[config.mk]
export PLATFORM = ihp-sg13g2
export DESIGN_NAME = btn_debouncer_flat
export DESIGN_NICKNAME = d
export VERILOG_FILES = /design/src/rtl/btn_pkg.sv /design/src/rtl/btn_debouncer_if.sv /design/src/rtl/btn_debounce_ch.sv /design/src/rtl/btn_debouncer.sv /design/src/flat_wrapper.sv
export SDC_FILE = /design/constraint.sdc
export NUM_CORES = 1
export LEC_CHECK = 0
export BUFFER_PORTS_ARGS = -buffer_cell sg13g2_buf_2
export CAP_MARGIN = 5
export CORE_MARGIN = 20
export CORE_UTILIZATION = 66
export CTS_CLUSTER_SIZE = 5
export DETAILED_ROUTE_END_ITERATION = 8
export PLACE_DENSITY = 0.95
export SYNTH_ARGS = -nofsm -noshare
export SYNTH_HDL_FRONTEND = slang
export SYNTH_HIERARCHICAL = 1
export SYNTH_SLANG_ARGS = --single-unit
export TNS_END_PERCENT = 1
[constraint.sdc]
create_clock -name clk -period 2.1 [get_ports clk]
set_input_delay 0.105 -clock clk [delete_from_list [all_inputs] [get_ports clk]]
set_output_delay 0.105 -clock clk [all_outputs]
set_load 0.01 [all_outputs]
[src/rtl/btn_pkg.sv]
// Shared types and helpers for the push-button debouncer: FSM state encoding,
// Hz/us to cycle conversion and counter width sizing.
package btn_pkg;

  typedef enum logic [1:0] {
    STABLE_LO = 2'd0,
    PEND_HI   = 2'd1,
    STABLE_HI = 2'd2,
    PEND_LO   = 2'd3
  } btn_state_e;

  function automatic int us_to_cycles(input int clk_hz, input int us);
    return (clk_hz / 1_000_000) * us;
  endfunction

  // Width able to hold 0..n inclusive, never less than one bit.
  function automatic int cnt_width(input int n);
    return (n < 1) ? 1 : $clog2(n + 1);
  endfunction

endpackage

[src/rtl/btn_debouncer_if.sv]
// Pin-side and event-side signals of the debouncer, plus per-channel FSM state
// (2 bits per channel, btn_state_e encoding) for observation.
interface btn_debouncer_if #(
  parameter int NUM_CH = 7
);
  logic [NUM_CH-1:0]   btn_i;
  logic [NUM_CH-1:0]   level_o;
  logic [NUM_CH-1:0]   rise_o;
  logic [NUM_CH-1:0]   fall_o;
  logic [NUM_CH-1:0]   long_o;
  logic [2*NUM_CH-1:0] dbg_state;

  // No handshake: btn_i is a free-running level; rise_o/fall_o/long_o are
  // single-cycle event strobes with no ready, consumers must sample every cycle.
  modport master (
    output btn_i,
    input  level_o, rise_o, fall_o, long_o, dbg_state
  );

  modport slave (
    input  btn_i,
    output level_o, rise_o, fall_o, long_o, dbg_state
  );
endinterface

[src/rtl/btn_debounce_ch.sv]
// One debounced channel: synchroniser, 4-state stable/pending FSM with counter,
// and (with BTN_LONGPRESS_EN defined) a saturating long-press hold counter.
module btn_debounce_ch
  import btn_pkg::*;
#(
  parameter int SYNC_STAGES     = 2,
  parameter int DEBOUNCE_CYCLES = 1
`ifdef BTN_LONGPRESS_EN
  , parameter int LONGPRESS_CYCLES = 1
`endif
) (
  input  logic       clk,
  input  logic       reset_n,
  input  logic       pin,
  output logic       level,
  output logic       rise,
  output logic       fall,
  output logic       long_press,
  output logic [1:0] state_dbg
);

  localparam int                CNT_W       = cnt_width(DEBOUNCE_CYCLES);
  localparam logic [CNT_W-1:0]  CNT_LAST    = CNT_W'(DEBOUNCE_CYCLES - 1);
  localparam logic [1:0]        S_STABLE_LO = STABLE_LO;
  localparam logic [1:0]        S_PEND_HI   = PEND_HI;
  localparam logic [1:0]        S_STABLE_HI = STABLE_HI;
  localparam logic [1:0]        S_PEND_LO   = PEND_LO;

  logic [SYNC_STAGES-1:0] sync;
  logic                   s;
  logic [1:0]             state;
  logic [CNT_W-1:0]       cnt;

  always_ff @(posedge clk or negedge reset_n) begin
    if (!reset_n) sync <= '0;
    else          sync <= {sync[SYNC_STAGES-2:0], pin};
  end

  assign s         = sync[SYNC_STAGES-1];
  assign state_dbg = state;

  // A disagreeing sample during PEND_* drops straight back to the stable state.
  always_ff @(posedge clk or negedge reset_n) begin
    if (!reset_n) begin
      state <= S_STABLE_LO;
      cnt   <= '0;
      level <= 1'b0;
      rise  <= 1'b0;
      fall  <= 1'b0;
    end else begin
      rise <= 1'b0;
      fall <= 1'b0;
      case (state)
        S_STABLE_LO: if (s) begin
          state <= S_PEND_HI;
          cnt   <= '0;
        end
        S_PEND_HI: begin
          if (!s) state <= S_STABLE_LO;
          else if (cnt == CNT_LAST) begin
            state <= S_STABLE_HI;
            level <= 1'b1;
            rise  <= 1'b1;
          end else cnt <= cnt + CNT_W'(1);
        end
        S_STABLE_HI: if (!s) begin
          state <= S_PEND_LO;
          cnt   <= '0;
        end
        S_PEND_LO: begin
          if (s) state <= S_STABLE_HI;
          else if (cnt == CNT_LAST) begin
            state <= S_STABLE_LO;
            level <= 1'b0;
            fall  <= 1'b1;
          end else cnt <= cnt + CNT_W'(1);
        end
        default: state <= S_STABLE_LO;
      endcase
    end
  end

`ifdef BTN_LONGPRESS_EN
  localparam int               HOLD_W   = cnt_width(LONGPRESS_CYCLES);
  localparam logic [HOLD_W-1:0] HOLD_MAX = HOLD_W'(LONGPRESS_CYCLES);

  logic [HOLD_W-1:0] hold;

  // Cleared only on the rise commit so a PEND_LO bounce keeps timing the press.
  always_ff @(posedge clk or negedge reset_n) begin
    if (!reset_n) begin
      hold       <= '0;
      long_press <= 1'b0;
    end else begin
      long_press <= 1'b0;
      if (state == S_PEND_HI && s && cnt == CNT_LAST) begin
        hold <= '0;
      end else if ((state == S_STABLE_HI || state == S_PEND_LO) && hold != HOLD_MAX) begin
        hold <= hold + HOLD_W'(1);
        if (hold == HOLD_MAX - HOLD_W'(1)) long_press <= 1'b1;
      end
    end
  end
`else
  assign long_press = 1'b0;
`endif

endmodule

[src/rtl/btn_debouncer.sv]
// Multi-channel push-button conditioner: per-channel inversion, sync and debounce.
// Long-press detection is built only when BTN_LONGPRESS_EN is defined.
module btn_debouncer
  import btn_pkg::*;
#(
  parameter int                NUM_CH       = 7,
  parameter int                CLK_FREQ     = 25_000_000,
  parameter int                DEBOUNCE_US  = 10_000,
  parameter int                SYNC_STAGES  = 2,
  parameter logic [NUM_CH-1:0] INVERT_MASK  = '0,
  parameter int                LONGPRESS_US = 1_000_000
) (
  input  logic            clk,
  input  logic            reset_n,
  btn_debouncer_if.slave  bus
);

  localparam int DEBOUNCE_CYCLES  = us_to_cycles(CLK_FREQ, DEBOUNCE_US);
  localparam int LONGPRESS_CYCLES = us_to_cycles(CLK_FREQ, LONGPRESS_US);

  if (DEBOUNCE_CYCLES < 1) begin : g_bad_debounce
    $error("btn_debouncer: DEBOUNCE_CYCLES must be >= 1");
  end
  if (SYNC_STAGES < 2) begin : g_bad_sync
    $error("btn_debouncer: SYNC_STAGES must be >= 2");
  end
  if (LONGPRESS_CYCLES < 1) begin : g_bad_longpress
    $error("btn_debouncer: LONGPRESS_CYCLES must be >= 1");
  end

  for (genvar i = 0; i < NUM_CH; i++) begin : g_ch
    btn_debounce_ch #(
      .SYNC_STAGES     (SYNC_STAGES),
      .DEBOUNCE_CYCLES (DEBOUNCE_CYCLES)
`ifdef BTN_LONGPRESS_EN
      , .LONGPRESS_CYCLES(LONGPRESS_CYCLES)
`endif
    ) u_ch (
      .clk        (clk),
      .reset_n    (reset_n),
      .pin        (bus.btn_i[i] ^ INVERT_MASK[i]),
      .level      (bus.level_o[i]),
      .rise       (bus.rise_o[i]),
      .fall       (bus.fall_o[i]),
      .long_press (bus.long_o[i]),
      .state_dbg  (bus.dbg_state[2*i +: 2])
    );
  end

endmodule

[src/flat_wrapper.sv]
// flat-port wrapper written by rule: the top's interface ports become plain ports
module btn_debouncer_flat import btn_pkg::*;
#(
  parameter int                NUM_CH       = 7,
  parameter int                CLK_FREQ     = 25_000_000,
  parameter int                DEBOUNCE_US  = 10_000,
  parameter int                SYNC_STAGES  = 2,
  parameter logic [NUM_CH-1:0] INVERT_MASK  = '0,
  parameter int                LONGPRESS_US = 1_000_000
)
  (clk, reset_n, bus_btn_i, bus_level_o, bus_rise_o, bus_fall_o, bus_long_o, bus_dbg_state);
  btn_debouncer_if #(.NUM_CH(NUM_CH)) bus_i ();
  input  logic clk;
  input  logic reset_n;
  input wire logic [$bits(bus_i.btn_i)-1:0] bus_btn_i;
  output wire logic [$bits(bus_i.level_o)-1:0] bus_level_o;
  output wire logic [$bits(bus_i.rise_o)-1:0] bus_rise_o;
  output wire logic [$bits(bus_i.fall_o)-1:0] bus_fall_o;
  output wire logic [$bits(bus_i.long_o)-1:0] bus_long_o;
  output wire logic [$bits(bus_i.dbg_state)-1:0] bus_dbg_state;
  assign bus_i.btn_i = bus_btn_i;
  assign bus_level_o = bus_i.level_o;
  assign bus_rise_o = bus_i.rise_o;
  assign bus_fall_o = bus_i.fall_o;
  assign bus_long_o = bus_i.long_o;
  assign bus_dbg_state = bus_i.dbg_state;
  btn_debouncer #(.NUM_CH(NUM_CH), .CLK_FREQ(CLK_FREQ), .DEBOUNCE_US(DEBOUNCE_US), .SYNC_STAGES(SYNC_STAGES), .INVERT_MASK(INVERT_MASK), .LONGPRESS_US(LONGPRESS_US)) u_core (.clk(clk), .reset_n(reset_n), .bus(bus_i));
endmodule
==> results of run 1 <==
-- kinds of logic (layout without fill, tap and decap cells) --
group | Yosys count | after routing | share of synthesized area (%)
muxes | 24 | 24 | 2.487
DFF | 175 | 175 | 48.97
AOI/OAI and AO/OA | 187 | 187 | 10.01
xor gates and xnor gates | 26 | 26 | 2.156
buffers and inverters | 110 | 249 | 4.394
other | 7 | 7 | 0.2902
and+or+nand+nor | 546 | 546 | 31.70
-- metal layers --
metal / up-vias / track usage, %
Metal5: - / 0
Metal4: 5 / 0.4172
Metal3: 488 / 14.13
Metal2: 4063 / 28.73
Metal1: 4271 / -
-- registers in the layout (all words and copies together), names as in the netlist --
name and flops:
u_core/g_ch.u_ch/state_dbg 14, u_core/g_ch.u_ch/level 7, u_core/g_ch.u_ch/cnt 126, u_core/g_ch.u_ch/rise 7
u_core/g_ch.u_ch/fall 7, u_core/g_ch.u_ch/sync 14
-- critical path, delay by kind of cell, from the launching register on --
family,cells,cell delay (ns)
flip-flops,1,0.26
buffers and inverters,1,0.21
AO/OA/AOI/OAI,1,0.13
AND/OR/NAND/NOR,4,0.88
-- through the flow --
stage	total power [W]	instances	utilization, %	worst slack [ns]	hold WS (ns)
after CTS	0.008553	1214	76.49	0.5219	0.1686
after global routing	0.008781	1214	76.49	0.3930	0.1550
after floorplan	0.005036	1075	-	0.9311	0.1372
after detailed placement	0.005173	1142	69.82	0.6635	0.1881
after global placement	0.005145	1142	69.82	0.7525	0.1839
final	0.008556	1214	76.49	0.4957	0.1919
-- layout make-up --
cell class	instances	area share [%]
clock buffers	49	7.635
clock inverters	15	0.4144
inverters	66	1.824
multi-input cells	783	41.20
flip-flops and latches	175	43.52
tie cells	7	0.2579
repair buffers	119	5.157
-- cell usage in the layout, fill, tap and decap left out, types with 8 or more instances in the layout --
| cell | Yosys | final |
|---|---|---|
| nor2_1 | 39 | 39 |
| nand4_1 | 61 | 61 |
| buf_2 | 13 | 44 |
| nand2b_1 | 37 | 37 |
| a21oi_1 | 71 | 71 |
| or4_1 | 26 | 26 |
| nand3b_1 | 18 | 18 |
| inv_1 | 66 | 81 |
| and2_1 | 61 | 61 |
| o21ai_1 | 97 | 97 |
| xnor2_1 | 19 | 19 |
| nor4_2 | 14 | 14 |
| dfrbpq_1 | 175 | 175 |
| nor3_1 | 39 | 39 |
| and3_1 | 19 | 19 |
| dlygate4sd3_1 | 0 | 8 |
| or3_1 | 19 | 19 |
| nand3_1 | 45 | 45 |
| and4_1 | 28 | 28 |
| nand2_1 | 97 | 97 |
| nor4_1 | 23 | 23 |
| mux2_1 | 24 | 24 |
| buf_16 | 0 | 16 |
| a22oi_1 | 13 | 13 |
| buf_1 | 23 | 67 |
| buf_8 | 1 | 33 |
-- power by group --
| part | internal (W) | switching (W) |
|---|---|---|
| Sequential | 0.00469 | 0.000132 |
| Clock | 0.00228 | 0.00110 |
| Combinational | 0.000141 | 0.000206 |
-- how the worst max path moves through the flow --
stage / slack [ns] / endpoint / depth (start not counted)
floorplan: 0.93 / u_core/g_ch[4].u_ch/cnt[15]$_DFFE_PN0P_ / 6
global placement: 0.75 / u_core/g_ch[4].u_ch/cnt[15]$_DFFE_PN0P_ / 6
detailed placement: 0.66 / u_core/g_ch[4].u_ch/cnt[2]$_DFFE_PN0P_ / 6
CTS: 0.52 / u_core/g_ch[4].u_ch/cnt[1]$_DFFE_PN0P_ / 6
global route: 0.39 / u_core/g_ch[4].u_ch/level$_DFFE_PN0P_ / 5
finish: 0.50 / u_core/g_ch[4].u_ch/cnt[1]$_DFFE_PN0P_ / 6
-- Yosys cell counts (all sizes together) --
cell type,instances,area [um2]
nand2,97,704.0
and4,28,406.4
a221oi,6,87.09
nor2b,6,54.43
nor4,37,555.2
nand3b,18,228.6
or2,12,119.8
mux2,24,435.5
nand3,45,408.2
and3,20,254.0
inv,66,359.3
dfrbpq,175,8573
buf,44,410.1
or3,19,241.3
nor2,40,293.9
xnor2,19,275.8
nand2b,37,335.7
xor2,7,101.6
a22oi,13,141.0
nor3,39,353.8
and2,61,553.4
nand4,61,664.1
o21ai,97,880.0
or4,26,377.4
tielo,7,50.80
a21oi,71,644.1
==> Flow_metrics.wiki, run 1 <==
{| class="wikitable"
! Metric !! Value
|-
| Critical Path Source || u_core/g_ch[4].u_ch/cnt[1]$_DFFE_PN0P_
|-
| Launch instance of the worst register-to-register path || u_core/g_ch[4].u_ch/cnt[1]$_DFFE_PN0P_
|-
| Origin of the worst min-delay path || u_core/g_ch[3].u_ch/sync[0]$_DFF_PN0_
|-
| Largest net degree at the start of global routing || 17
|-
| Initial Util || 67.98%
|-
| Syn. warnings || 11
|-
| Routed wl Metal4 || 2227 um
|-
| Register-to-register setup slack || 0.50 ns
|-
| Crit Path Class || reg -> reg
|-
| Instance count of the mapped netlist || 1,075
|-
| Tapcell Cnt || 0
|-
| Proportion of layout cells with a drive suffix above 1 || 9.473%
|-
| Result of the run || complete, but fails checks
|-
| Worst hold path type || reg -> reg
|-
| Library cell contributing the largest single delay on the critical path || nand4_1
|-
| Floorplan die area || 41,160 um2
|-
| Sequence of cells on the critical path || nand4_1, nor4_2, and3_2, buf_1, o21ai_1, nand3_1
|-
| Via Count || 8,827
|-
| Skew-Pair Late Insertion Delay || 0.37 ns
|-
| Hold Path Stages || 0
|-
| Layout overhead on the synthesized area || 12.52%
|-
| Worst relative slew slack || 83.03%
|-
| Total wire length after detailed routing || 32,180 um
|-
| Die H || 202.9 um
|-
| Number of antenna cells inserted || 0
|-
| Setup crit end kind || flip-flop
|-
| Count of H-tree levels built during CTS || 5
|-
| Critical Path Start Type || flip-flop
|-
| Number of top-level design ports || 51
|-
| Maximum frequency from static timing analysis || 623.3 MHz
|-
| Wire length on Metal2 || 17,250 um
|-
| Row Count || 42
|-
| Global route overflow || 0
|-
| GPL Wtd Cong || 0.5239
|-
| Worst-case reg-to-reg path depth || 6
|-
| Combined area of the multi-input logic cells || 8116 um2
|-
| Post-synthesis instance area || 17,510 um2
|-
| Fin. Hold Viols || 0
|-
| Largest fanout on the critical path || 8
|-
| Post-CTS Setup Repair Bufs || 0
|-
| X dimension of the die || 202.9 um
|-
| Worst path max stage delay || 0.34 ns
|-
| Unrepaired setup endpoints after global routing || no
|-
| Number of filler instances in the final layout || 959
|-
| Failing checks || fanout limit
|-
| Pins over their fanout limit || 1
|-
| Core box area || 25,760 um2
|-
| TritonCTS sink count || 175
|-
| Final setup violation count || 0
|-
| Design area || 19,700 um2
|-
| Number of clock buffers inserted by TritonCTS || 49
|-
| Average footprint of a synthesized cell || 16.29 um2
|-
| Metal3 WL post-DR || 12,690 um
|-
| Post-Place Cell Area || 17,980 um2
|-
| Final setup skew || 0.006857 ns
|-
| Synth unique cells || 33
|-
| Detailed-route vias per instance || 7.271
|-
| Initial antenna violation count || 0
|-
| Count of maximum capacitance violations || 0
|-
| Setup Total Neg Slack || 0 ns
|-
| Critical path arrival || 1.85 ns
|-
| Hold bufs inserted after CTS || 8
|-
| Combined global-route utilization of all metal layers || 10.39%
|-
| Leakage power figure || 527.5 nW
|-
| Clock Root Buffer || buf_8
|-
| Total of buffers placed on input and output ports || 43
|-
| Post-DRT Antenna Nets || 0
|-
| Highest routed metal layer || Metal5
|-
| Portion of the post-synthesis area used by sequential elements || 48.97%
|-
| Routed wire length per instance || 26.51 um
|-
| Vias in the first global route || 8,351
|-
| Pwr per Cell Area || 434.3 nW/um2
|-
| Slew at the pin closest to its max-slew limit || 0.4255 ns
|-
| Cts repair resizes || 0
|-
| Initial DRC count || 1,021
|-
| Total Nets Final || 1,210
|-
| Seq. cell area || 8573 um2
|-
| Clock buffer depth || 3
|-
| Final Max Tran Viols || 0
|-
| Detailed Place HPWL || 20,570 um
|-
| WHS Endpoint || u_core/g_ch[3].u_ch/sync[1]$_DFF_PN0_
|-
| Time the worst path needs with I/O delays and setup || 1.604 ns
|-
| Endpoint of the worst-slack reg-to-reg timing path || u_core/g_ch[4].u_ch/cnt[1]$_DFFE_PN0P_
|-
| Required time of the critical path || 2.35 ns
|-
| First-pass GRT wire length || 52,660 um
|-
| Share of the clock period used by the worst path || 76.39%
|-
| Net count after synthesis || 1,084
|-
| Flops & latches, synth || 175
|-
| TritonCTS clock tree || done
|-
| Post-detailed-route DRC marker count || 0
|-
| Peak ir drop on the vdd network || 8.180 mV
|-
| Clock transition at the register clock pins on the worst setup and hold paths after CTS || 0.03 ns
|-
| DR pass1 iterations || 5
|}
Power figures use the tool's default switching activity.
==> run 2: changes to the inputs <==
- CORE_UTILIZATION: 66 -> 55
- PLACE_DENSITY: 0.95 -> 0.88
- clock period: 2.1 -> 1.3 ns (I/O delays scaled with it)
==> run 2 against run 1 <==
- the flow still finishes with violations (fanout limit)
- first-iteration DRC count is 48% lower
- global-route usage is 1.9 points lower
- sequential power is 61% higher
- count of clock-buffer cells in the layout stayed put
- critical path type unchanged
- sequential cell count stayed put
- non-clock buffer count is 46 higher
==> Flow_metrics.wiki, run 2 (synthesis gave the netlist of run 1 again) <==
{| class="wikitable"
! Metric !! Value
|-
| Setup Total Neg Slack || 0 ns
|-
| Final Max Tran Viols || 0
|-
| Largest net degree at the start of global routing || 17
|-
| Failing checks || fanout limit
|-
| Clock buffer depth || 3
|-
| Slew at the pin closest to its max-slew limit || 0.3412 ns
|-
| Worst-case setup margin in the final layout || 0.07290 ns
|-
| Pins over their fanout limit || 1
|-
| Clock Root Buffer || buf_8
|-
| Total Nets Final || 1,256
|-
| Required time of the critical path || 1.54 ns
|-
| Leading cell types in the layout, fill and taps excluded || 175 x dfrbpq_1, 97 x nand2_1, 97 x o21ai_1, 96 x buf_1, 81 x inv_1
|-
| Maximum frequency from static timing analysis || 814.9 MHz
|-
| Number of antenna cells inserted || 0
|-
| Skew-Pair Late Insertion Delay || 0.38 ns
|-
| Floorplan die area || 47,710 um2
|-
| DR pass1 iterations || 5
|-
| Total of buffers placed on input and output ports || 43
|-
| Setup crit end kind || flip-flop
|-
| Worst relative slew slack || 86.39%
|-
| Routed wl Metal4 || 1296 um
|-
| Post-detailed-route DRC marker count || 0
|-
| Most common cell after layout, fill and taps aside || dfrbpq_1
|-
| TritonCTS clock tree || done
|-
| Via Count || 8,640
|-
| Worst hold path type || in -> async
|-
| Layout overhead on the synthesized area || 14.89%
|-
| Leakage power figure || 811.7 nW
|-
| Detailed Place HPWL || 22,090 um
|-
| Unrepaired setup endpoints after global routing || yes
|-
| Critical path arrival || 1.47 ns
|-
| Pre-CTS WS || 0.08188 ns
|-
| Core box area || 30,960 um2
|-
| Global route overflow || 0
|-
| Final setup skew || 0.01771 ns
|-
| X dimension of the die || 218.4 um
|-
| Largest fanout on the critical path || 8
|-
| Pwr per Cell Area || 685.7 nW/um2
|-
| Routed wire length per instance || 24.15 um
|-
| Number of top-level design ports || 51
|-
| Post-Place Cell Area || 18,360 um2
|-
| Design area || 20,120 um2
|-
| Result of the run || complete, but fails checks
|-
| Proportion of layout cells with a drive suffix above 1 || 10.71%
|-
| Initial antenna violation count || 0
|-
| Number of filler instances in the final layout || 1,447
|-
| Die H || 218.4 um
|-
| Share of the clock period used by the worst path || 94.39%
|-
| Time the worst path needs with I/O delays and setup || 1.227 ns
|-
| Combined global-route utilization of all metal layers || 8.532%
|-
| Detailed-route vias per instance || 6.857
|-
| Initial Util || 56.55%
|-
| Final setup violation count || 0
|-
| Post-DRT Antenna Nets || 0
|-
| Count of maximum capacitance violations || 0
|-
| Power after layout || 0.01379 W
|-
| Clock transition at the register clock pins on the worst setup and hold paths after CTS || 0.03 ns
|-
| Fin. Hold Viols || 0
|-
| GPL Wtd Cong || 0.5106
|-
| Largest register by flop count || u_core/g_ch.u_ch/cnt
|-
| Critical Path Start Type || flip-flop
|-
| Crit Path Class || reg -> reg
|-
| Count of H-tree levels built during CTS || 5
|-
| TritonCTS sink count || 175
|-
| Vias in the first global route || 8,298
|-
| Peak ir drop on the vdd network || 10.98 mV
|-
| Tapcell Cnt || 0
|-
| Total wire length after detailed routing || 30,420 um
|-
| Initial DRC count || 530
|-
| Metal3 WL post-DR || 12,770 um
|-
| Max FFs per register || 126
|-
| Row Count || 46
|-
| First-pass GRT wire length || 50,530 um
|-
| Number of clock buffers inserted by TritonCTS || 49
|-
| Wire length on Metal2 || 16,350 um
|}
run 2: worst paths after layout:
path | startpoint | end | slack [ns] | cells past startpoint
setup / recovery | u_core/g_ch[2].u_ch/cnt[0]$_DFFE_PN0P_ | u_core/g_ch[2].u_ch/cnt[15]$_DFFE_PN0P_ | 0.07 | 4
hold / removal | reset_n | u_core/g_ch[1].u_ch/cnt[12]$_DFFE_PN0P_ | 0.05 | 2
setup reg to reg | u_core/g_ch[2].u_ch/cnt[0]$_DFFE_PN0P_ | u_core/g_ch[2].u_ch/cnt[15]$_DFFE_PN0P_ | 0.07 | 4
hold reg to reg | u_core/g_ch[6].u_ch/sync[0]$_DFF_PN0_ | u_core/g_ch[6].u_ch/sync[1]$_DFF_PN0_ | 0.19 | 0
max in group asynchronous | reset_n | u_core/g_ch[5].u_ch/level$_DFFE_PN0P_ | 0.86 | 3
min in group clk | bus_btn_i[2] | u_core/g_ch[2].u_ch/sync[0]$_DFF_PN0_ | 0.15 | 2
run 2: area by class of cell:
| class | count | area (um2) | area share (%) |
|---|---|---|---|
| clock buffers | 49 | 1504 | 7.477 |
| clock inverters | 15 | 81.65 | 0.4059 |
| inverters | 66 | 359.3 | 1.786 |
| multi-input cells | 783 | 8134 | 40.43 |
| flip-flops and latches | 175 | 8573 | 42.62 |
| tie cells | 7 | 50.80 | 0.2525 |
| repair buffers | 165 | 1413 | 7.026 |
run 2: stage by stage:
stage | instances | hold slack, ns | util (%)
6_report | 1260 | 0.04857 | 64.97
5_1_grt | 1260 | 0.02112 | 64.97
3_3_place_gp | 1185 | 0.1558 | 59.28
2_1_floorplan | 1075 | 0.09723 | -
3_5_place_dp | 1185 | 0.1561 | 59.28
4_1_cts | 1256 | 0.03607 | 64.77
run 2: critical path, stage by stage (launching register included):
cell and delay, ns:
dfrbpq_1 0.25, nand4_1 0.21, or4_1 0.37, or3_1 0.19, a21oi_1 0.08
run 2: report_power, final:
group	internal (W)	switching, W	total, W
clock	0.00368	0.00175	0.00544
combinational	0.000256	0.000345	0.000601
sequential	0.00758	0.000177	0.00776
total	0.0115	0.00227	0.0138
run 2: what timing repair did:
action	in CTS	in global routing
resized for setup	0	8
endpoints found under the hold margin	7	0
hold buffers	7	0
setup endpoints to repair	0	29
setup buffers	0	4
run 2: layer usage:
layer   part of all wire [%]  vias up  GRT usage, %
Metal4                   4.3        0       0.03691
Metal3                    42      337         12.67
Metal5                     0        -             0
Metal1                     -     4357             -
Metal2                    54     3946         22.54
